Note: the PDK is modified. The flow below ran on ASAP7 with modified .lib files, in which the cells' delays, pin capacitances and power were randomly rescaled. The results are therefore not those of the original ASAP7. The other PDK files (.lef, .gds, wire RC) are unchanged.

[src/rtl/rptr_empty_ctrl.sv]
// ---------------------------------------------------------------------------
// rptr_empty_ctrl
//   Read-side pointer and status controller of an asynchronous FIFO, running
//   in the rclk domain. It keeps the binary and Gray read pointers, drives the
//   memory read address, and produces registered empty, almost-empty,
//   fill-level and sticky underflow status. The status is derived from the
//   write pointer after it has been synchronized into rclk.
//
// Parameters
//   ADDRSIZE  : FIFO address width; depth = 2**ADDRSIZE. Pointers carry one
//               extra wrap bit (ADDRSIZE+1 bits).
//   AE_THRESH : ralmost_empty is asserted while the fill level <= AE_THRESH.
//
// Ports
//   rclk          in   read clock, rising edge
//   rst           in   asynchronous, active-high reset
//   rd_en         in   pop request from the consumer
//   clr_underflow in   synchronous clear of the underflow flag
//   wptr_sync     in   Gray write pointer, already synchronized into rclk
//   raddr         out  memory read address (low bits of binary read pointer)
//   rptr_gray     out  registered Gray read pointer, for the write domain
//   rempty        out  registered empty flag
//   ralmost_empty out  registered, level <= AE_THRESH
//   rlevel        out  registered fill-level estimate, 0..2**ADDRSIZE
//   underflow     out  sticky, set by a pop attempted while empty
// ---------------------------------------------------------------------------
module rptr_empty_ctrl #(
    parameter int ADDRSIZE  = 4,
    parameter int AE_THRESH = 2
) (
    input  logic                rclk,
    input  logic                rst,
    input  logic                rd_en,
    input  logic                clr_underflow,
    input  logic [ADDRSIZE:0]   wptr_sync,
    output logic [ADDRSIZE-1:0] raddr,
    output logic [ADDRSIZE:0]   rptr_gray,
    output logic                rempty,
    output logic                ralmost_empty,
    output logic [ADDRSIZE:0]   rlevel,
    output logic                underflow
);

    localparam logic [ADDRSIZE:0] AE_LIMIT = (ADDRSIZE+1)'(AE_THRESH);

    function automatic logic [ADDRSIZE:0] bin2gray(input logic [ADDRSIZE:0] b);
        return b ^ (b >> 1);
    endfunction

    // Bit i of the binary value is the XOR of all Gray bits from i upwards.
    function automatic logic [ADDRSIZE:0] gray2bin(input logic [ADDRSIZE:0] g);
        logic [ADDRSIZE:0] b;
        b[ADDRSIZE] = g[ADDRSIZE];
        for (int i = ADDRSIZE - 1; i >= 0; i--) begin
            b[i] = b[i+1] ^ g[i];
        end
        return b;
    endfunction

    logic [ADDRSIZE:0] rbin;
    logic              pop;
    logic [ADDRSIZE:0] rbin_next;
    logic [ADDRSIZE:0] rgray_next;
    logic [ADDRSIZE:0] wbin_sync;
    logic [ADDRSIZE:0] level_next;

    // ---- next-state computation (combinational) ----
    // Empty and level are judged against the post-pop pointer so the last pop
    // raises rempty on the same edge. The synchronized write pointer lags the
    // real one, which only makes the status pessimistic, never optimistic.
    always_comb begin
        pop        = rd_en & ~rempty;
        rbin_next  = rbin + {{ADDRSIZE{1'b0}}, pop};
        rgray_next = bin2gray(rbin_next);
        wbin_sync  = gray2bin(wptr_sync);
        level_next = wbin_sync - rbin_next;
    end

    // ---- registered pointers and status ----
    always_ff @(posedge rclk or posedge rst) begin
        if (rst) begin
            rbin          <= '0;
            rptr_gray     <= '0;
            rempty        <= 1'b1;
            ralmost_empty <= 1'b1;
            rlevel        <= '0;
            underflow     <= 1'b0;
        end else begin
            rbin          <= rbin_next;
            rptr_gray     <= rgray_next;
            rempty        <= (rgray_next == wptr_sync);
            ralmost_empty <= (level_next <= AE_LIMIT);
            rlevel        <= level_next;
            // A failed pop outranks a clear issued in the same cycle.
            if (rd_en && rempty)
                underflow <= 1'b1;
            else if (clr_underflow)
                underflow <= 1'b0;
        end
    end

    assign raddr = rbin[ADDRSIZE-1:0];

endmodule

[config.mk]
export PLATFORM = asap7
export DESIGN_NAME = rptr_empty_ctrl
export DESIGN_NICKNAME = d
export VERILOG_FILES = /design/src/rtl/rptr_empty_ctrl.sv
export SDC_FILE = /design/constraint.sdc
export NUM_CORES = 1
export LEC_CHECK = 0
export BUFFER_PORTS_ARGS = -buffer_cell BUFx4_ASAP7_75t_R
export CAP_MARGIN = 10
export CORE_MARGIN = 1
export CORE_UTILIZATION = 41
export CORNER = WC
export DETAILED_ROUTE_END_ITERATION = 10
export SLEW_MARGIN = 20
export SYNTH_ARGS = -nofsm -noshare
export SYNTH_HDL_FRONTEND = slang
export SYNTH_SLANG_ARGS = --single-unit
export TNS_END_PERCENT = 20
export WC_NLDM_LIB_FILES = /design/modified/asap7sc7p5t_AO_RVT_SS_nldm_211120.lib /design/modified/asap7sc7p5t_INVBUF_RVT_SS_nldm_220122.lib /design/modified/asap7sc7p5t_OA_RVT_SS_nldm_211120.lib /design/modified/asap7sc7p5t_SIMPLE_RVT_SS_nldm_211120.lib /design/modified/asap7sc7p5t_SEQ_RVT_SS_nldm_220123.lib
[constraint.sdc]
# times in ps, capacitances in fF
create_clock -name rclk -period 1130 [get_ports rclk]
set_input_delay 56.5 -clock rclk [delete_from_list [all_inputs] [get_ports rclk]]
set_output_delay 56.5 -clock rclk [all_outputs]
set_load 10 [all_outputs]
[asap7_excerpts/config.mk]
# From asap7/config.mk (excerpt)
# The design's config.mk overrides what is set with ?=.
export DONT_USE_CELLS          = *x1p*_ASAP7* *xp*_ASAP7*
export DONT_USE_CELLS          += SDF* ICG*
export PLACE_DENSITY ?= 0.60
export MIN_ROUTING_LAYER       ?= M2
export MIN_CLK_ROUTING_LAYER   ?= M4
export MAX_ROUTING_LAYER       ?= M7
[asap7_excerpts/tech.lef]
# From asap7/lef/asap7_tech_1x_201209.lef (excerpt)
LAYER M2
  TYPE ROUTING ;
  DIRECTION HORIZONTAL ;
  WIDTH 0.018 ;
  PITCH 0.045 0.036 ;
END M2
LAYER M3
  TYPE ROUTING ;
  DIRECTION VERTICAL ;
  PITCH 0.036 ;
  WIDTH 0.018 ;
END M3
LAYER M4
  TYPE ROUTING ;
  DIRECTION HORIZONTAL ;
  PITCH 0.048 ;
  WIDTH 0.024 ;
END M4
LAYER M5
  TYPE ROUTING ;
  DIRECTION VERTICAL ;
  PITCH 0.048 ;
  WIDTH 0.024 ;
END M5
LAYER M6
  TYPE ROUTING ;
  DIRECTION HORIZONTAL ;
  PITCH 0.064 ;
  WIDTH 0.032 ;
END M6
LAYER M7
  TYPE ROUTING ;
  DIRECTION VERTICAL ;
  PITCH 0.064 ;
  WIDTH 0.032 ;
  TYPE ROUTING ;
  DIRECTION VERTICAL ;
END M7
# From asap7/lef/asap7sc7p5t_28_R_1x_220121a.lef (excerpt)
SITE asap7sc7p5t
  CLASS CORE ;
  SIZE 0.054 BY 0.270 ;
END asap7sc7p5t
[asap7_excerpts/setRC.tcl]
# From asap7/setRC.tcl (excerpt)
# kohm/um and fF/um, for estimates until the routed wires are extracted.
set_layer_rc -layer M2 -resistance 4.62311E-02 -capacitance 1.84542E-01
set_layer_rc -layer M3 -resistance 3.63251E-02 -capacitance 1.53955E-01
set_layer_rc -layer M4 -resistance 2.03083E-02 -capacitance 1.89434E-01
set_layer_rc -layer M5 -resistance 1.93005E-02 -capacitance 1.71593E-01
set_layer_rc -layer M6 -resistance 1.18619E-02 -capacitance 1.76146E-01
set_layer_rc -layer M7 -resistance 1.25311E-02 -capacitance 1.47030E-01
set_wire_rc -signal -resistance 3.23151E-02 -capacitance 1.73323E-01
set_wire_rc -clock -resistance 5.13971E-02 -capacitance 1.44549E-01
[asap7_excerpts/modified/cells.lib]
/* Modified .lib (not the original ASAP7 values) */
/* Excerpt of the modified library that the flow read. It holds, for a selection of cell families,
   the type with the most instances after synthesis of run 1. Some cells of the worst setup path
   after synthesis of run 1 are included. Some of that path's arcs have their delay table, with only
   the index points near the path's slews and loads. Of an arc's conditions, only those that set its
   delay on the path are kept. The other tables are samples, cut to their first index points. All
   files have the units and conditions of the first. Everything else is left out. */
/* /design/modified/asap7sc7p5t_AO_RVT_SS_nldm_211120.lib (modified) */
library (asap7sc7p5t_AO_RVT_SS_nldm_211120) {
  delay_model : table_lookup;
  capacitive_load_unit (1,ff);
  leakage_power_unit : "1pW";
  time_unit : "1ps";
  voltage_unit : "1V";
  input_threshold_pct_fall : 50;
  input_threshold_pct_rise : 50;
  nom_voltage : 0.63;
  output_threshold_pct_fall : 50;
  output_threshold_pct_rise : 50;
  slew_lower_threshold_pct_fall : 10;
  slew_lower_threshold_pct_rise : 10;
  slew_upper_threshold_pct_fall : 90;
  slew_upper_threshold_pct_rise : 90;
  lu_table_template (delay_template_7x7_x1) {
    variable_1 : input_net_transition;
    variable_2 : total_output_net_capacitance;
  }
  cell (AO21x1_ASAP7_75t_R) {
    area : 0.08748;
    leakage_power () {
      value : 3494.3;
    }
    pin (Y) {
      direction : output;
      function : "(A1 * A2) + (B)";
      timing () {
        related_pin : "A1";
        timing_sense : positive_unate;
        timing_type : combinational;
        cell_rise (delay_template_7x7_x1) {
          index_1 ("5, 10");
          index_2 ("0.72, 1.44, 2.88");
          values ( \
            "41.947, 50.873, 67.3183", \
            "44.0935, 53.0249, 69.4677" \
          );
        }
      }
    }
    pin (A1) {
      direction : input;
      capacitance : 0.45791;
    }
    pin (A2) {
      direction : input;
      capacitance : 0.470144;
    }
    pin (B) {
      direction : input;
      capacitance : 0.470935;
    }
  }
}
/* /design/modified/asap7sc7p5t_INVBUF_RVT_SS_nldm_220122.lib (modified) */
library (asap7sc7p5t_INVBUF_RVT_SS_nldm_211120) {
  lu_table_template (delay_template_7x7_x1) {
    variable_1 : input_net_transition;
    variable_2 : total_output_net_capacitance;
  }
  power_lut_template (power_template_7x7_x1) {
    variable_1 : input_transition_time;
    variable_2 : total_output_net_capacitance;
  }
  cell (BUFx6f_ASAP7_75t_R) {
    area : 0.1458;
    leakage_power () {
      value : 7694.49;
    }
    pin (Y) {
      direction : output;
      function : "A";
      timing () {
        related_pin : "A";
        timing_sense : positive_unate;
        timing_type : combinational;
        cell_fall (delay_template_7x7_x1) {
          index_1 ("10, 20, 40");
          index_2 ("2.88, 5.76");
          values ( \
            "40.5202, 45.829", \
            "46.0931, 51.508", \
            "57.1021, 62.5539" \
          );
        }
      }
    }
    pin (A) {
      direction : input;
      capacitance : 1.01851;
    }
  }
  cell (INVx1_ASAP7_75t_R) {
    area : 0.04374;
    leakage_power () {
      value : 1506.25;
    }
    pin (Y) {
      direction : output;
      function : "!A";
      timing () {
        related_pin : "A";
        timing_sense : negative_unate;
        timing_type : combinational;
        cell_rise (delay_template_7x7_x1) {
          index_1 ("40, 80, 160");
          index_2 ("11.52, 23.04");
          values ( \
            "105.82, 190.186", \
            "123.421, 207.521", \
            "158.522, 242.919" \
          );
        }
      }
      internal_power () {
        related_pin : "A";
        rise_power (power_template_7x7_x1) {
          index_1 ("5, 10");
          index_2 ("0.72, 1.44");
          values ( \
            "0.0651973, 0.0662038", \
            "0.0633336, 0.0647682" \
          );
        }
      }
    }
    pin (A) {
      direction : input;
      capacitance : 0.486163;
    }
  }
}
/* /design/modified/asap7sc7p5t_OA_RVT_SS_nldm_211120.lib (modified) */
library (asap7sc7p5t_OA_RVT_SS_nldm_211120) {
  lu_table_template (delay_template_7x7_x1) {
    variable_1 : input_net_transition;
    variable_2 : total_output_net_capacitance;
  }
  cell (OAI22x1_ASAP7_75t_R) {
    area : 0.1458;
    leakage_power () {
      value : 3228.23;
    }
    pin (Y) {
      direction : output;
      function : "(!A1 * !A2) + (!B1 * !B2)";
      timing () {
        related_pin : "B2";
        timing_sense : negative_unate;
        timing_type : combinational;
        when : "(A1 * !A2 * !B1)";
        cell_fall (delay_template_7x7_x1) {
          index_1 ("40, 80");
          index_2 ("1.44, 2.88");
          values ( \
            "44.0215, 56.4258", \
            "56.3159, 71.2563" \
          );
        }
      }
    }
    pin (A1) {
      direction : input;
      capacitance : 0.927191;
    }
    pin (A2) {
      direction : input;
      capacitance : 1.0573;
    }
    pin (B1) {
      direction : input;
      capacitance : 0.846164;
    }
    pin (B2) {
      direction : input;
      capacitance : 0.976162;
    }
  }
}
/* /design/modified/asap7sc7p5t_SIMPLE_RVT_SS_nldm_211120.lib (modified) */
library (asap7sc7p5t_SIMPLE_RVT_SS_nldm_211120) {
  lu_table_template (delay_template_7x7_x1) {
    variable_1 : input_net_transition;
    variable_2 : total_output_net_capacitance;
  }
  power_lut_template (power_template_7x7_x1) {
    variable_1 : input_transition_time;
    variable_2 : total_output_net_capacitance;
  }
  cell (AND2x2_ASAP7_75t_R) {
    area : 0.08748;
    leakage_power () {
      value : 3839.38;
    }
    pin (Y) {
      direction : output;
      function : "(A * B)";
    }
    pin (A) {
      direction : input;
      capacitance : 0.438546;
    }
    pin (B) {
      direction : input;
      capacitance : 0.48058;
    }
  }
  cell (AND3x1_ASAP7_75t_R) {
    area : 0.08748;
    pin (Y) {
      direction : output;
      function : "(A * B * C)";
      timing () {
        related_pin : "A";
        timing_sense : positive_unate;
        timing_type : combinational;
        cell_rise (delay_template_7x7_x1) {
          index_1 ("80, 160");
          index_2 ("0.72, 1.44");
          values ( \
            "89.6947, 100.215", \
            "112.361, 123.154" \
          );
        }
      }
    }
    pin (A) {
      direction : input;
      capacitance : 0.537695;
    }
    pin (B) {
      direction : input;
      capacitance : 0.50091;
    }
    pin (C) {
      direction : input;
      capacitance : 0.500136;
    }
  }
  cell (FAx1_ASAP7_75t_R) {
    area : 0.20412;
    leakage_power () {
      value : 4426.07;
    }
    pin (CON) {
      direction : output;
      function : "(!A * !B) + (!A * !CI) + (!B * !CI)";
      timing () {
        related_pin : "CI";
        timing_sense : negative_unate;
        timing_type : combinational;
        when : "(!A * B)";
        cell_rise (delay_template_7x7_x1) {
          index_1 ("10, 20, 40, 80");
          index_2 ("1.44, 2.88");
          values ( \
            "46.592, 68.8676", \
            "49.8439, 72.2314", \
            "57.0486, 79.6634", \
            "72.1708, 94.5445" \
          );
        }
      }
    }
    pin (SN) {
      direction : output;
      function : "(A * B * !CI) + (A * !B * CI) + (!A * B * CI) + (!A * !B * !CI)";
    }
    pin (A) {
      direction : input;
      capacitance : 1.37876;
    }
    pin (B) {
      direction : input;
      capacitance : 1.50861;
    }
    pin (CI) {
      direction : input;
      capacitance : 1.1448;
    }
  }
  cell (NAND2x1_ASAP7_75t_R) {
    area : 0.08748;
    leakage_power () {
      value : 1866.42;
    }
    pin (Y) {
      direction : output;
      function : "(!A) + (!B)";
      timing () {
        related_pin : "A";
        timing_sense : negative_unate;
        timing_type : combinational;
        cell_rise (delay_template_7x7_x1) {
          index_1 ("5, 10");
          index_2 ("0.72, 1.44");
          values ( \
            "20.9837, 27.6374", \
            "23.2886, 29.9994" \
          );
        }
      }
    }
    pin (A) {
      direction : input;
      capacitance : 0.906401;
    }
    pin (B) {
      direction : input;
      capacitance : 0.905955;
    }
  }
  cell (NOR2x1_ASAP7_75t_R) {
    area : 0.08748;
    leakage_power () {
      value : 2069.37;
    }
    pin (Y) {
      direction : output;
      function : "(!A * !B)";
      timing () {
        related_pin : "A";
        timing_sense : negative_unate;
        timing_type : combinational;
        cell_rise (delay_template_7x7_x1) {
          index_1 ("5, 10, 20");
          index_2 ("0.72, 1.44, 2.88");
          values ( \
            "27.1922, 36.2599, 54.1973", \
            "30.3748, 39.5097, 57.5209", \
            "35.8843, 45.0875, 63.2083" \
          );
        }
      }
    }
    pin (A) {
      direction : input;
      capacitance : 0.808576;
    }
    pin (B) {
      direction : input;
      capacitance : 0.821862;
    }
  }
  cell (OR2x2_ASAP7_75t_R) {
    area : 0.08748;
    leakage_power () {
      value : 4687.15;
    }
    pin (Y) {
      direction : output;
      function : "(A) + (B)";
      timing () {
        related_pin : "A";
        timing_sense : positive_unate;
        timing_type : combinational;
        cell_fall (delay_template_7x7_x1) {
          index_1 ("20, 40, 80, 160");
          index_2 ("1.44, 2.88, 5.76");
          values ( \
            "51.6295, 58.4905, 69.7728", \
            "58.0113, 64.8286, 76.1749", \
            "68.2562, 75.4474, 86.9852", \
            "81.7765, 89.2963, 101.558" \
          );
        }
      }
    }
    pin (A) {
      direction : input;
      capacitance : 0.425731;
    }
    pin (B) {
      direction : input;
      capacitance : 0.438139;
    }
  }
  cell (TIEHIx1_ASAP7_75t_R) {
    area : 0.04374;
    leakage_power () {
      value : 2.62945;
    }
    pin (H) {
      direction : output;
      function : "1";
    }
  }
  cell (XNOR2x2_ASAP7_75t_R) {
    area : 0.16038;
    leakage_power () {
      value : 6002.33;
    }
    pin (Y) {
      direction : output;
      function : "(A * B) + (!A * !B)";
      timing () {
        related_pin : "A";
        timing_sense : negative_unate;
        timing_type : combinational;
        when : "!B";
        cell_fall (delay_template_7x7_x1) {
          index_1 ("160, 320");
          index_2 ("1.44, 2.88");
          values ( \
            "132.501, 141.256", \
            "162.571, 171.33" \
          );
        }
      }
      internal_power () {
        related_pin : "B";
        when : "!A";
        rise_power (power_template_7x7_x1) {
          index_1 ("5, 10");
          index_2 ("1.44, 2.88, 5.76");
          values ( \
            "0.337792, 0.342612, 0.347277", \
            "0.334701, 0.339419, 0.344102" \
          );
        }
      }
    }
    pin (A) {
      direction : input;
      capacitance : 0.667621;
    }
    pin (B) {
      direction : input;
      capacitance : 0.635505;
    }
  }
}
/* /design/modified/asap7sc7p5t_SEQ_RVT_SS_nldm_220123.lib (modified) */
library (asap7sc7p5t_SEQ_RVT_SS_nldm_220123) {
  lu_table_template (delay_template_7x7) {
    variable_1 : input_net_transition;
    variable_2 : total_output_net_capacitance;
  }
  power_lut_template (passive_power_template_7x1) {
    variable_1 : input_transition_time;
  }
  cell (DFFASRHQNx1_ASAP7_75t_R) {
    area : 0.37908;
    leakage_power () {
      value : 8849.7;
    }
    pin (QN) {
      direction : output;
      function : "IQN";
      timing () {
        related_pin : "CLK";
        timing_sense : non_unate;
        timing_type : rising_edge;
        cell_fall (delay_template_7x7) {
          index_1 ("5, 10");
          index_2 ("1.44, 2.88, 5.76");
          values ( \
            "109.432, 126.751, 151.822", \
            "111.693, 129.015, 154.069" \
          );
        }
      }
    }
    pin (CLK) {
      direction : input;
      capacitance : 0.468701;
      internal_power () {
        when : "(!D * !RESETN * !SETN * !QN)";
        rise_power (passive_power_template_7x1) {
          index_1 ("5, 10");
          values ( \
            "0.148588, 0.147487" \
          );
        }
      }
    }
    pin (D) {
      direction : input;
      capacitance : 0.570036;
    }
    pin (RESETN) {
      direction : input;
      capacitance : 0.760347;
    }
    pin (SETN) {
      direction : input;
      capacitance : 1.10852;
    }
    ff (IQN,IQNN) {
      clear : "!SETN";
      clocked_on : "CLK";
      next_state : "!D";
      preset : "!RESETN";
    }
  }
}
(results with the modified .lib)
Yosys cells after proc, flatten, opt, wreduce, memory -nomap -nowiden:

Cells that the tools add are included.
W data, S select, Z words.

* multiplexer cells: 2
* equality and inequality tests: 1
* reductions and logical operators: 2
* bitwise gates (word level): 7
* order comparisons: 1
* $add $sub $neg: 2

Operator list (number)
* $add A5 B1 Y5: 1
* $eq A5 B5 Y1: 1
* $le A5 B2 Y1 const B: 1
* $sub A5 B5 Y5: 1
* $xor A5 B4 Y5: 1
* $xor A1 B1 Y1: 4
* $mux W1: 2
* $reduce_bool A2 Y1: 1
* $and A1 B1 Y1: 1
* $logic_and A1 B1 Y1: 1
* $not A1 Y1: 1

* register bits after elaboration: 18
* input bits: 9

Longest topological paths before layout:

Gate-level depths: netlist of run 1.

* word-level depth: 6
* depth in mapped cells: 11
* mapped depth without buffers: 9

Least setup slack after synthesis of run 1:

No wires, ideal clock.

* path type: reg2reg
* from: register rbin[0]
* to: register ralmost_empty
* setup slack: 166.4 ps
* period minus slack after synthesis: 963.6 ps
* data arrival time: 948.5 ps
* path buffers: 2
* cell stages (with the launch flop): 11
* cells stage by stage: DFFASRHQNx1 INVx1 XNOR2x2 OR2x2 BUFx2 FAx1 AND3x1 OAI22x1 OA21x2 OA211x2 BUFx6f

* cells in the longest elaborated chain, start to end: 3

Ends and longest elaborated chain
* start: declaration: RTL line 60 `logic [ADDRSIZE:0] rbin;`
* start signal: assignment: RTL line 89 `rbin <= rbin_next;`
* $add A5 B1 Y5: RTL line 73 `rbin_next = rbin + {{ADDRSIZE{1'b0}}, pop};`
* $sub A5 B5 Y5: RTL line 76 `level_next = wbin_sync - rbin_next;`
* $le A5 B2 Y1: RTL line 92 `ralmost_empty <= (level_next <= AE_LIMIT);`
* end signal: assignment: RTL line 92
* end: declaration: RTL line 39 `output logic ralmost_empty,`

Every way passes these cells.
A chain may end at the register's enable or synchronous reset.

Worst setup path after layout of run 1:

* from: register rbin[1]
* to: register ralmost_empty

* cells in the longest elaborated chain, start to end: 3

Ends and longest elaborated chain
* $add A5 B1 Y5: RTL line 73
* via rbin_next[1]: RTL line 62 `logic [ADDRSIZE:0] rbin_next;`
* $sub A5 B5 Y5: RTL line 76
* $le A5 B2 Y1: RTL line 92

The timed path passes the listed nets, and every way through them passes these cells.

The excerpt's cells in the synthesized netlist of run 1:

Instances and area
* INVx1: number 25, area 1.094 sq um
* XNOR2x2: number 18, area 2.887 sq um
* DFFASRHQNx1: number 17, area 6.444 sq um
* NAND2x1: number 4, area 0.350 sq um
* AND2x2: number 3, area 0.262 sq um
* AO21x1: number 3, area 0.262 sq um
* NOR2x1: number 3, area 0.262 sq um
* OAI22x1: number 2, area 0.292 sq um
* AND3x1: number 2, area 0.175 sq um
* OR2x2: number 2, area 0.175 sq um
* FAx1: number 1, area 0.204 sq um
* BUFx6f: number 1, area 0.146 sq um
* TIEHIx1: number 1, area 0.044 sq um
* types not in the excerpt (17): number 23, area 3.062 sq um
* all cells: number 105, area 15.659 sq um

Worst setup path after synthesis of run 1, arc by arc:

No wires, ideal clock.

* path type: reg2reg
* launch clock arrival: 0.0 ps

Arcs
* DFFASRHQNx1: timing arc CLK to QN, transitions rise to fall, input slew 0.0 ps, output load 3.51 fF, arc delay 130.0 ps, arrival at the output 130.0 ps
* INVx1: timing arc A to Y, transitions fall to rise, input slew 80.6 ps, output load 11.57 fF, arc delay 124.1 ps, arrival at the output 254.1 ps
* XNOR2x2: timing arc A to Y, transitions rise to fall, input slew 197.6 ps, output load 2.42 fF, arc delay 145.5 ps, arrival at the output 399.6 ps
* OR2x2: timing arc A to Y, transitions fall to fall, input slew 42.8 ps, output load 0.46 fF, arc delay 54.1 ps, arrival at the output 453.7 ps
* BUFx2: timing arc A to Y, transitions fall to fall, input slew 17.2 ps, output load 1.14 fF, arc delay 49.6 ps, arrival at the output 503.3 ps
* FAx1: timing arc CI to CON, transitions fall to rise, input slew 21.7 ps, output load 2.01 fF, arc delay 59.3 ps, arrival at the output 562.6 ps
* AND3x1: timing arc A to Y, transitions rise to rise, input slew 107.0 ps, output load 0.98 fF, arc delay 101.1 ps, arrival at the output 663.7 ps
* OAI22x1: timing arc B2 to Y, transitions rise to fall, input slew 45.8 ps, output load 1.50 fF, arc delay 46.4 ps, arrival at the output 710.0 ps
* OA21x2: timing arc A2 to Y, transitions fall to fall, input slew 62.1 ps, output load 1.23 fF, arc delay 91.0 ps, arrival at the output 801.0 ps
* OA211x2: timing arc A1 to Y, transitions fall to fall, input slew 33.9 ps, output load 1.02 fF, arc delay 95.0 ps, arrival at the output 896.1 ps
* BUFx6f: timing arc A to Y, transitions fall to fall, input slew 39.5 ps, output load 0.56 fF, arc delay 52.5 ps, arrival at the output 948.5 ps

* data arrival time: 948.5 ps
* required time: 1115.0 ps
* setup slack: 166.4 ps

(results with the modified .lib)
==> reports/metrics.yaml, run 1 <==
run_status:
  status: "completed"
worst_setup_path:
  crit_buf_inv: 1
  critPathTopFamily: "simple AND/OR/NAND/NOR gates"
  path_common_cell: "NOR2x1"
  crit_type: "reg2reg"
  path_max_fanout: 6
  startpoint_type: "register"
  critPathMaxStageDelay_ps: 157
  crit_arrival_ps: 927
  slowest_stage: "DFFASRHQNx1"
  crit_required_ps: 1205
  path_cells: "NOR2x1 > AND2x2 > NOR2x1 > INVx1 > FAx1 > AND3x1 > OAI22x1 > NOR3x1 > OA211x2"
  worstSetupEndpointType: "register"
placed_design:
  port-buffer-count: 25
  globalplace.congestion: 0.468
  post-dp-hpwl_um: 211
  placed_cell_area_um2: 20.1
  dp_slack_ps: 239
cts:
  cts_setup_buffers: 0
  cts_made_buffers: 3
  cts_root_buf: "BUFx2"
  h-tree-depth: 1
  cts_hold_buf: 0
  path_clk_slew_ps: 79
  tritoncts: "done"
  clock_latency_ps: 111
  cts.path.max_buffers: 2
  clock-sinks: 17
  cts_resized: 0
global_routing:
  grt-ovfl-total: 0
  grt_pass1_vias: 987
  grt_usage_pct: 4.95
  grt_max_degree: 18
  grt_pass1_wl_um: 413
drt:
  antenna_left: 0
  drt_iter0_drc: 11
  drt_wl_total_um: 241
  drc: 0
  num_vias: 985
  detail_route.first_pass.iterations: 2
  drt-vias-per-instance: 5.10
  post_drt_wl_per_cell_um: 1.25
synth:
  synth_xor_area_share_pct: 22.7
  synth_area_um2: 15.7
  ys_ff_latch: 17
  yosys_warnings: 1
  synth_comb_area_leader: "XOR/XNOR gates"
  yosysSeqAreaShare_pct: 41.2
  yosys_most_used_dff: "DFFASRHQNx1"
  syn_inst: 105
  synthSimpleGateAreaFrac_pct: 14.0
  synth-compound-area-share_pct: 12.2
  synth_fa_ha_area_share_pct: 1.30
  synth.avg_cell_area_um2: 0.149
  synth.distinct_cells: 30
  async_flop_share_pct: 100
timing:
  setup_violations: 0
  final_max_slew_viol_count: 0
  worstMarginPinSlew_ps: 132
  holdWs_ps: 10.3
  fin_crit_sh_pct: 75.3
  finalSetupTns_ps: 0
  finalHoldViolations: 0
  slew_headroom_pct: 58.7
  rsz0062_at_grt: "no"
  fin_crit_ps: 851
  setup_ws_ps: 279
  finClkSkew_ps: 11.5
  fmax_mhz: 1170
layout:
  n_antenna_cell: 0
  area_delta_synth_final_pct: 30.0
  nets: 160
  seqCellArea_um2: 6.44
  final_cell_mix: "INVx1, BUFx4, XNOR2x2"
  layout-drive-gt1-share_pct: 41.6
  fillers: 190
  stdcell_area_um2: 20.4
  multi_input_area_um2: 7.86
job:
  maxCapViolations: 0
floorplanning:
  ioPinCount: 26
  fp.coreArea_um2: 36.2
  die_x_um: 8.18
  dieArea_um2: 66.9
  initial_core_util_pct: 43.2
  std_cell_rows: 22
  die_y_um: 8.18
power:
  leakagePower_nw: 329
  p_total_mw: 0.108
  powerDensity_nw_per_um2: 5320
  peakVddDrop_mv: 1.35
worst_hold_path:
  hold_path_class: "in2reg"
==> sequential cells by signal, summed over array words and instances, names as in the netlist <==
register / flops
rlevel: 5
underflow: 1
ralmost_empty: 1
rempty: 1
rbin: 5
rptr_gray: 4
==> synthesized netlist by cell type (2+ instances only) <==
| master | instances | area share, % |
|---|---|---|
| AO21x1 | 3 | 1.7 |
| XNOR2x1 | 2 | 2.2 |
| DFFASRHQNx1 | 17 | 41 |
| OAI22x1 | 2 | 1.9 |
| XOR2x2 | 2 | 2.0 |
| OR2x2 | 2 | 1.1 |
| INVx1 | 25 | 7.0 |
| NOR2x1 | 3 | 1.7 |
| AND2x4 | 2 | 1.9 |
| AND3x1 | 2 | 1.1 |
| AND2x2 | 3 | 1.7 |
| OR3x1 | 2 | 1.1 |
| OA21x2 | 2 | 1.3 |
| NAND2x1 | 4 | 2.2 |
| XNOR2x2 | 18 | 18 |
| OA211x2 | 2 | 1.5 |
==> metrics by stage <==
| stage | utilization, % | instances |
|---|---|---|
| global placement | 55.4 | 189 |
| finish | 56.2 | 193 |
| detailed placement | 55.4 | 189 |
| floorplan | - | 121 |
| global route | 56.2 | 193 |
| CTS | 56.2 | 193 |
==> layout make-up <==
class	count	share of cell area [%]
Clock buffer	3	1.07
Clock inverter	1	0.358
Inverter	25	5.37
Multi-Input combinational cell	60	38.6
Sequential cell	17	31.7
Tap cell	44	6.30
Tie cell	17	3.65
Timing Repair Buffer	26	13.0
==> per-layer routing <==
layer	wire length [µm]	track usage (%)
M5	16	2.34
M4	20	2.60
M2	81	8.87
M7	0	0
M6	0	0
M3	122	10.5
==> kinds of logic after synthesis <==
logic type	count (synthesis)
buffers and inverters	27
xor gates and xnor gates	22
and+or+nand+nor	22
DFF	17
AOI/OAI and AO/OA	15
adders and majority gates	1
other	1
==> worst register-to-register path: stages (launching register included) <==
cell	delay, ps
DFFASRHQNx1	157
NOR2x1	85
AND2x2	95
NOR2x1	55
INVx1	35
FAx1	72
AND3x1	106
OAI22x1	48
NOR3x1	64
OA211x2	98
==> where the power goes <==
| part | internal, mW | total (mW) | switching (mW) | leakage, nW |
|---|---|---|---|---|
| Sequential | 0.0172 | 0.0210 | 0.00376 | 90.5 |
| Clock | 0.00158 | 0.00612 | 0.00453 | 6.11 |
| Combinational | 0.0309 | 0.0812 | 0.0500 | 232 |
==> path summary, 6_finish.rpt <==
kind | startpoint | slack, ps | depth (start not counted) | endpoint
max | rbin[1] | 279 | 9 | ralmost_empty
min | clr_underflow | 10 | 3 | underflow
max reg2reg | rbin[1] | 279 | 9 | ralmost_empty
min reg2reg | underflow | 140 | 2 | underflow
max in group asynchronous | rst | 1014 | 3 | rempty
min in group asynchronous | rst | 20 | 3 | rptr_gray[1]
Power figures use the tool's default switching activity.
==> run 2: changes to the inputs <==
Clock period 1130 ps to 785 ps, I/O delays scaled along.
(results with the modified .lib)
==> run 2 against run 1 <==
First-iteration DRC count increased by 73%. Sequential share of layout area decreased by 2.4 points. Core utilization increased by 4.7 points.
==> reports/metrics.yaml, run 2 (synthesized netlist as in run 1, its figures left out) <==
run_status:
  status: "completed"
drt:
  drt-vias-per-instance: 5.12  # +0.31%
  antenna_left: 0  # unchanged
  drt_iter0_drc: 19  # +8
  post_drt_wl_per_cell_um: 1.24  # -0.38%
  num_vias: 1070  # +8.6%
  detail_route.first_pass.iterations: 2  # unchanged
  m3WireLength_um: 132  # +8.2%
  wl_m4_um: 24  # +20%
  drt_wl_total_um: 260  # +7.9%
  wl_m2_um: 86  # +6.2%
  drc: 0  # unchanged
worst_setup_path:
  rr_startpoint: "rbin[0]"
  r2r_end: "ralmost_empty"
  crit_arrival_ps: 875  # -52 ps
  r2r_cells: 9  # unchanged
  startpoint_type: "register"
  crit_required_ps: 894  # -312 ps
  path_cells: "BUFx6f > INVx4 > XNOR2x2 > OR2x2 > FAx1 > AND3x1 > OAI22x1 > OA21x2 > OA211x2"
  worstSetupEndpointType: "register"
  path_max_fanout: 5  # -1
  r2r_setup_slack_ps: 19  # -260 ps
  critPathMaxStageDelay_ps: 144  # -13 ps
  slowest_stage: "DFFASRHQNx1"
  crit_type: "reg2reg"
global_routing:
  grt_usage_pct: 5.07  # +0.12 points
  grt-ovfl-total: 0  # unchanged
  grt_max_degree: 18  # unchanged
  grt_pass1_vias: 1063  # +7.7%
  grt_pass1_wl_um: 433  # +4.8%
timing:
  finClkSkew_ps: 8.56  # -2.97 ps
  fin_crit_ps: 766  # -85.3 ps
  rsz0062_at_grt: "yes"
  fin_crit_sh_pct: 97.6  # +22 points
  slew_headroom_pct: 57.1  # -1.5 points
  worstMarginPinSlew_ps: 137  # +4.91 ps
  final_max_slew_viol_count: 0  # unchanged
  setup_violations: 0  # unchanged
  fmax_mhz: 1310  # +11%
  finalHoldViolations: 0  # unchanged
  holdWs_ps: 5.48  # -4.82 ps
cts:
  path_clk_slew_ps: 75  # -4 ps
  cts.path.max_buffers: 2  # unchanged
  cts_made_buffers: 3  # unchanged
  h-tree-depth: 1  # unchanged
  clock_latency_ps: 109  # -3 ps
  clock-sinks: 17  # unchanged
  cts_root_buf: "BUFx2"
  tritoncts: "done"
worst_hold_path:
  hold_path_class: "in2reg"
  hold-path-endpoint: "underflow"
  hold_start: "rd_en"
  min_path_cells: 2  # -1
layout:
  fillers: 206  # +8.4%
  final_util_pct: 60.9  # +4.7 points
  multi_input_area_um2: 8.03  # +2.2%
  seqCellArea_um2: 6.44  # unchanged
  layout-drive-gt1-share_pct: 49.1  # +7.5 points
  n_antenna_cell: 0  # unchanged
  largest_registers: "rbin x5, rlevel x5, rptr_gray x4"
  area_delta_synth_final_pct: 40.9
  final_cell_mix: "BUFx4, INVx1, XNOR2x2"
  final_common_cell: "BUFx4"
  nets: 176  # +10%
floorplanning:
  fp.coreArea_um2: 36.2  # unchanged
  initial_core_util_pct: 43.2  # unchanged
  die_y_um: 8.18  # unchanged
  ioPinCount: 26  # unchanged
  dieArea_um2: 66.9  # unchanged
  std_cell_rows: 22  # unchanged
  die_x_um: 8.18  # unchanged
job:
  maxCapViolations: 0  # unchanged
power:
  peakVddDrop_mv: 1.83  # +35%
  powerDensity_nw_per_um2: 7560  # +42%
  leakagePower_nw: 374  # +14%
placed_design:
  globalplace.congestion: 0.475  # +1.6%
  post-dp-hpwl_um: 226  # +7.1%
  port-buffer-count: 25  # unchanged
run 2: final cells by class:
| cell class | instances | area share, % |
|---|---|---|
| tap | 44 | 5.82 |
| inverter | 25 | 5.22 |
| clock buffer | 4 | 1.45 |
| timing repair buffer | 42 | 18.5 |
| sequential | 17 | 29.2 |
| tie | 17 | 3.37 |
| multi-input combinational | 60 | 36.4 |
run 2: layer usage:
layer / global-route usage, % / vias to the layer above / share of wire (%)
M7: 0 / - / 0
M6: 0 / 0 / 0
M5: 2.60 / 0 / 6.5
M4: 1.86 / 20 / 9.2
M3: 10.7 / 55 / 51
M2: 9.66 / 574 / 33
M1: - / 421 / -
run 2: worst max-delay path: cells and delay by family, from the launching register on:
kind | cells | cell delay (ps)
and+or+nand+nor | 2 | 156
adders and majority gates | 1 | 60
DFF | 1 | 144
AOI/OAI and AO/OA | 3 | 232
buffers and inverters | 2 | 86
xor gates and xnor gates | 1 | 86
run 2: worst max path at each step:
stage	from	end	slack, ps
after global placement	wptr_sync[3]	ralmost_empty	-28
after floorplan	rbin[0]	ralmost_empty	-92
after detailed placement	wptr_sync[3]	ralmost_empty	-37
after CTS	rempty	ralmost_empty	0.7
after global routing	rempty	rlevel[4]	-5
final	rbin[0]	ralmost_empty	19
run 2: through the flow:
stage | cells | instance area (µm²) | power (mW) | setup TNS, ps | worst slack, ps
global placement | 202 | 21.2 | 0.155 | -29.1 | -28.3
floorplan | 121 | 16.5 | 0.132 | -115 | -91.7
global route | 209 | 22.1 | 0.174 | -9.12 | -4.83
finish | 209 | 22.1 | 0.167 | 0 | 19.2
detailed placement | 202 | 21.2 | 0.156 | -57.2 | -36.9
CTS | 207 | 21.7 | 0.166 | 0 | 0.746
run 2: timing repair:
item                       CTS  global route
gates cloned                 0             0
resized for setup            1             5
hold endpoints to repair     1             0
setup buffers                0             2
hold buffers                 1             0
setup endpoints to repair    1             2
pin swaps                    0            10
run 2: report_power, final:
| part | internal, mW | switching [mW] |
|---|---|---|
| clock | 0.00304 | 0.00633 |
| sequential | 0.0247 | 0.00437 |
| combinational | 0.0514 | 0.0764 |
| total | 0.0792 | 0.0871 |
==> run 3: changes to the inputs <==
Settings changed: CORE_ASPECT_RATIO set to 1.4.
(results with the modified .lib)
==> run 3 against run 2 <==
Sequential share of layout area down 0.53 points. Final area is 1.9% higher. Total power is 0.87% higher. Non-clock buffer count is 2 higher. Clock power barely moved. Cell count is 4.8% higher. Largest cell class unchanged. Critical path depth did not move. Hold slack got worse by 1.2 ps.
==> reports/metrics.yaml, run 3 (synthesized netlist as in run 1, its figures left out) <==
drt:
  num_vias: 1065  # -0.47%
  antenna_left: 0  # unchanged
  drt_wl_total_um: 270  # +3.8%
  detail_route.first_pass.iterations: 3  # +1
  drt-vias-per-instance: 4.86  # -5.0%
  drt_iter0_drc: 11  # -8
  post_drt_wl_per_cell_um: 1.23  # -0.90%
  drc: 0  # unchanged
worst_hold_path:
  hold_path_class: "in2async"
timing:
  finalHoldViolations: 0  # unchanged
  worstMarginPinSlew_ps: 137  # -0.603 ps
  fin_crit_ps: 762  # -3.89 ps
  fmax_mhz: 1310  # +0.51%
  final_max_slew_viol_count: 0  # unchanged
  fin_crit_sh_pct: 97.1  # -0.50 points
  setup_violations: 0  # unchanged
  rsz0062_at_grt: "yes"
  setup_ws_ps: 23.0  # +3.89 ps
  slew_headroom_pct: 57.3  # +0.19 points
  finClkSkew_ps: 10.3  # +1.75 ps
power:
  p_seq_share_pct: 17.3  # -0.2 points
  p_total_mw: 0.168  # +0.87%
  leakagePower_nw: 378  # +1.0%
  peakVddDrop_mv: 2.79  # +52%
  power.switching_mw: 0.0880  # +0.95%
  intPower_mw: 0.0798  # +0.79%
  powerDensity_nw_per_um2: 7480  # -0.96%
  swShare_pct: 52.3  # about the same
  pwr-share-comb_pct: 77.1  # +0.2 points
  power_frac_clock_pct: 5.6  # about the same
layout:
  n_antenna_cell: 0  # unchanged
  layout-drive-gt1-share_pct: 49.7  # +0.61 points
  largest_registers: "rbin x5, rlevel x5, rptr_gray x4"
  final_common_cell: "BUFx4"
  area_delta_synth_final_pct: 43.5
  final_cell_mix: "BUFx4, INVx1, XNOR2x2"
  nets: 178  # +1.1%
  final_util_pct: 61.7  # +0.88 points
floorplanning:
  die_y_um: 9.31  # +14%
  die_x_um: 7.22  # -12%
  initial_core_util_pct: 43.0  # -0.17 points
  ioPinCount: 26  # unchanged
  dieArea_um2: 67.3  # +0.52%
  fp.coreArea_um2: 36.4  # +0.40%
  std_cell_rows: 26  # +18%
global_routing:
  grt_pass1_vias: 1081  # +1.7%
  grt-ovfl-total: 0  # unchanged
  grt_usage_pct: 5.25  # +0.18 points
  grt_pass1_wl_um: 440  # +1.6%
  grt_max_degree: 18  # unchanged
worst_setup_path:
  worstSetupEndpointType: "register"
  crit_arrival_ps: 872  # -3 ps
  r2r_cells: 9  # unchanged
  crit_type: "reg2reg"
  path_max_fanout: 5  # unchanged
  crit_required_ps: 895  # about the same
  startpoint_type: "register"
cts:
  cts.path.max_buffers: 2  # unchanged
  h-tree-depth: 1  # unchanged
  cts_made_buffers: 3  # unchanged
  clock_latency_ps: 110  # about the same
  cts_root_buf: "BUFx2"
  tritoncts: "done"
  clock-sinks: 17  # unchanged
  path_clk_slew_ps: 77  # +2 ps
placed_design:
  dp_slack_ps: -39.3  # -2.36 ps
  post-dp-hpwl_um: 231  # +2.1%
  port-buffer-count: 25  # unchanged
  globalplace.congestion: 0.488  # +2.8%
job:
  maxCapViolations: 0  # unchanged
run_status:
  status: "completed"
==> run 3: cell count changes in the layout (fill, tap and decap cells not counted), sizes merged <==
cell and change:
BUF +2
==> run 3: final cells by class <==
cell class	count	area, µm²
clock buffers	4	0.321
fillers	199	13.9
inverters	25	1.15
multi-input cells	60	8.03
flip-flops and latches	17	6.44
well taps	52	1.52
tie cells	17	0.744
repair buffers	44	4.26
==> run 3: worst max-delay path: stages (launching register included) <==
cell and delay, ps:
DFFASRHQNx1 144, BUFx6f 70, INVx4 16, XNOR2x2 85, OR2x2 53, FAx1 61, AND3x1 103, OAI22x1 48
OA21x2 89, OA211x2 94
==> run 3: stage by stage <==
| step | setup TNS, ps | cell area, µm² | hold slack [ps] | instances |
|---|---|---|---|---|
| after floorplan | -115 | 16.5 | 69.2 | 121 |
| after global placement | -33.3 | 21.5 | 128 | 211 |
| after detailed placement | -59.4 | 21.5 | 130 | 211 |
| after CTS | 0 | 22.0 | 2.78 | 216 |
| after global routing | -13.4 | 22.5 | 3.89 | 219 |
| final | 0 | 22.5 | 4.31 | 219 |
==> run 3: timing repair <==
item / 4_1_cts / 5_1_grt
setup buffers: 0 / 3
endpoints found under the setup margin: 1 / 2
resized for setup: 1 / 5
endpoints found under the hold margin: 1 / 0
pin swaps: 0 / 10
hold buffers: 1 / 0
==> run 3: path summary, 6_finish.rpt <==
check | start | endpoint | slack (ps)
max | rbin[0] | ralmost_empty | 23
min | rst | rptr_gray[3] | 4
max reg2reg | rbin[0] | ralmost_empty | 23
min reg2reg | underflow | underflow | 139
max in group asynchronous | rst | rempty | 683
min in group rclk | rd_en | underflow | 9
==> run 3: power groups by stage <==
| stage | sequential [mW] | clock [mW] | combinational, mW |
|---|---|---|---|
| finish | 0.0291 | 0.00935 | 0.130 |
| global route | 0.0297 | 0.0101 | 0.135 |
| CTS | 0.0291 | 0.00972 | 0.127 |
| detailed placement | 0.0295 | 0 | 0.127 |
| global placement | 0.0293 | 0 | 0.126 |
| floorplan | 0.0302 | 0 | 0.102 |
==> run 3: routing by layer <==
metal,wire length [µm],part of all wire (%),GRT usage [%],vias to the layer above
M7,0,0,0,-
M6,0,0,0,0
M5,22,8.1,3.63,2
M4,16,5.9,1.52,24
M3,158,59,11.8,42
M2,72,27,8.35,573
M1,-,-,-,424
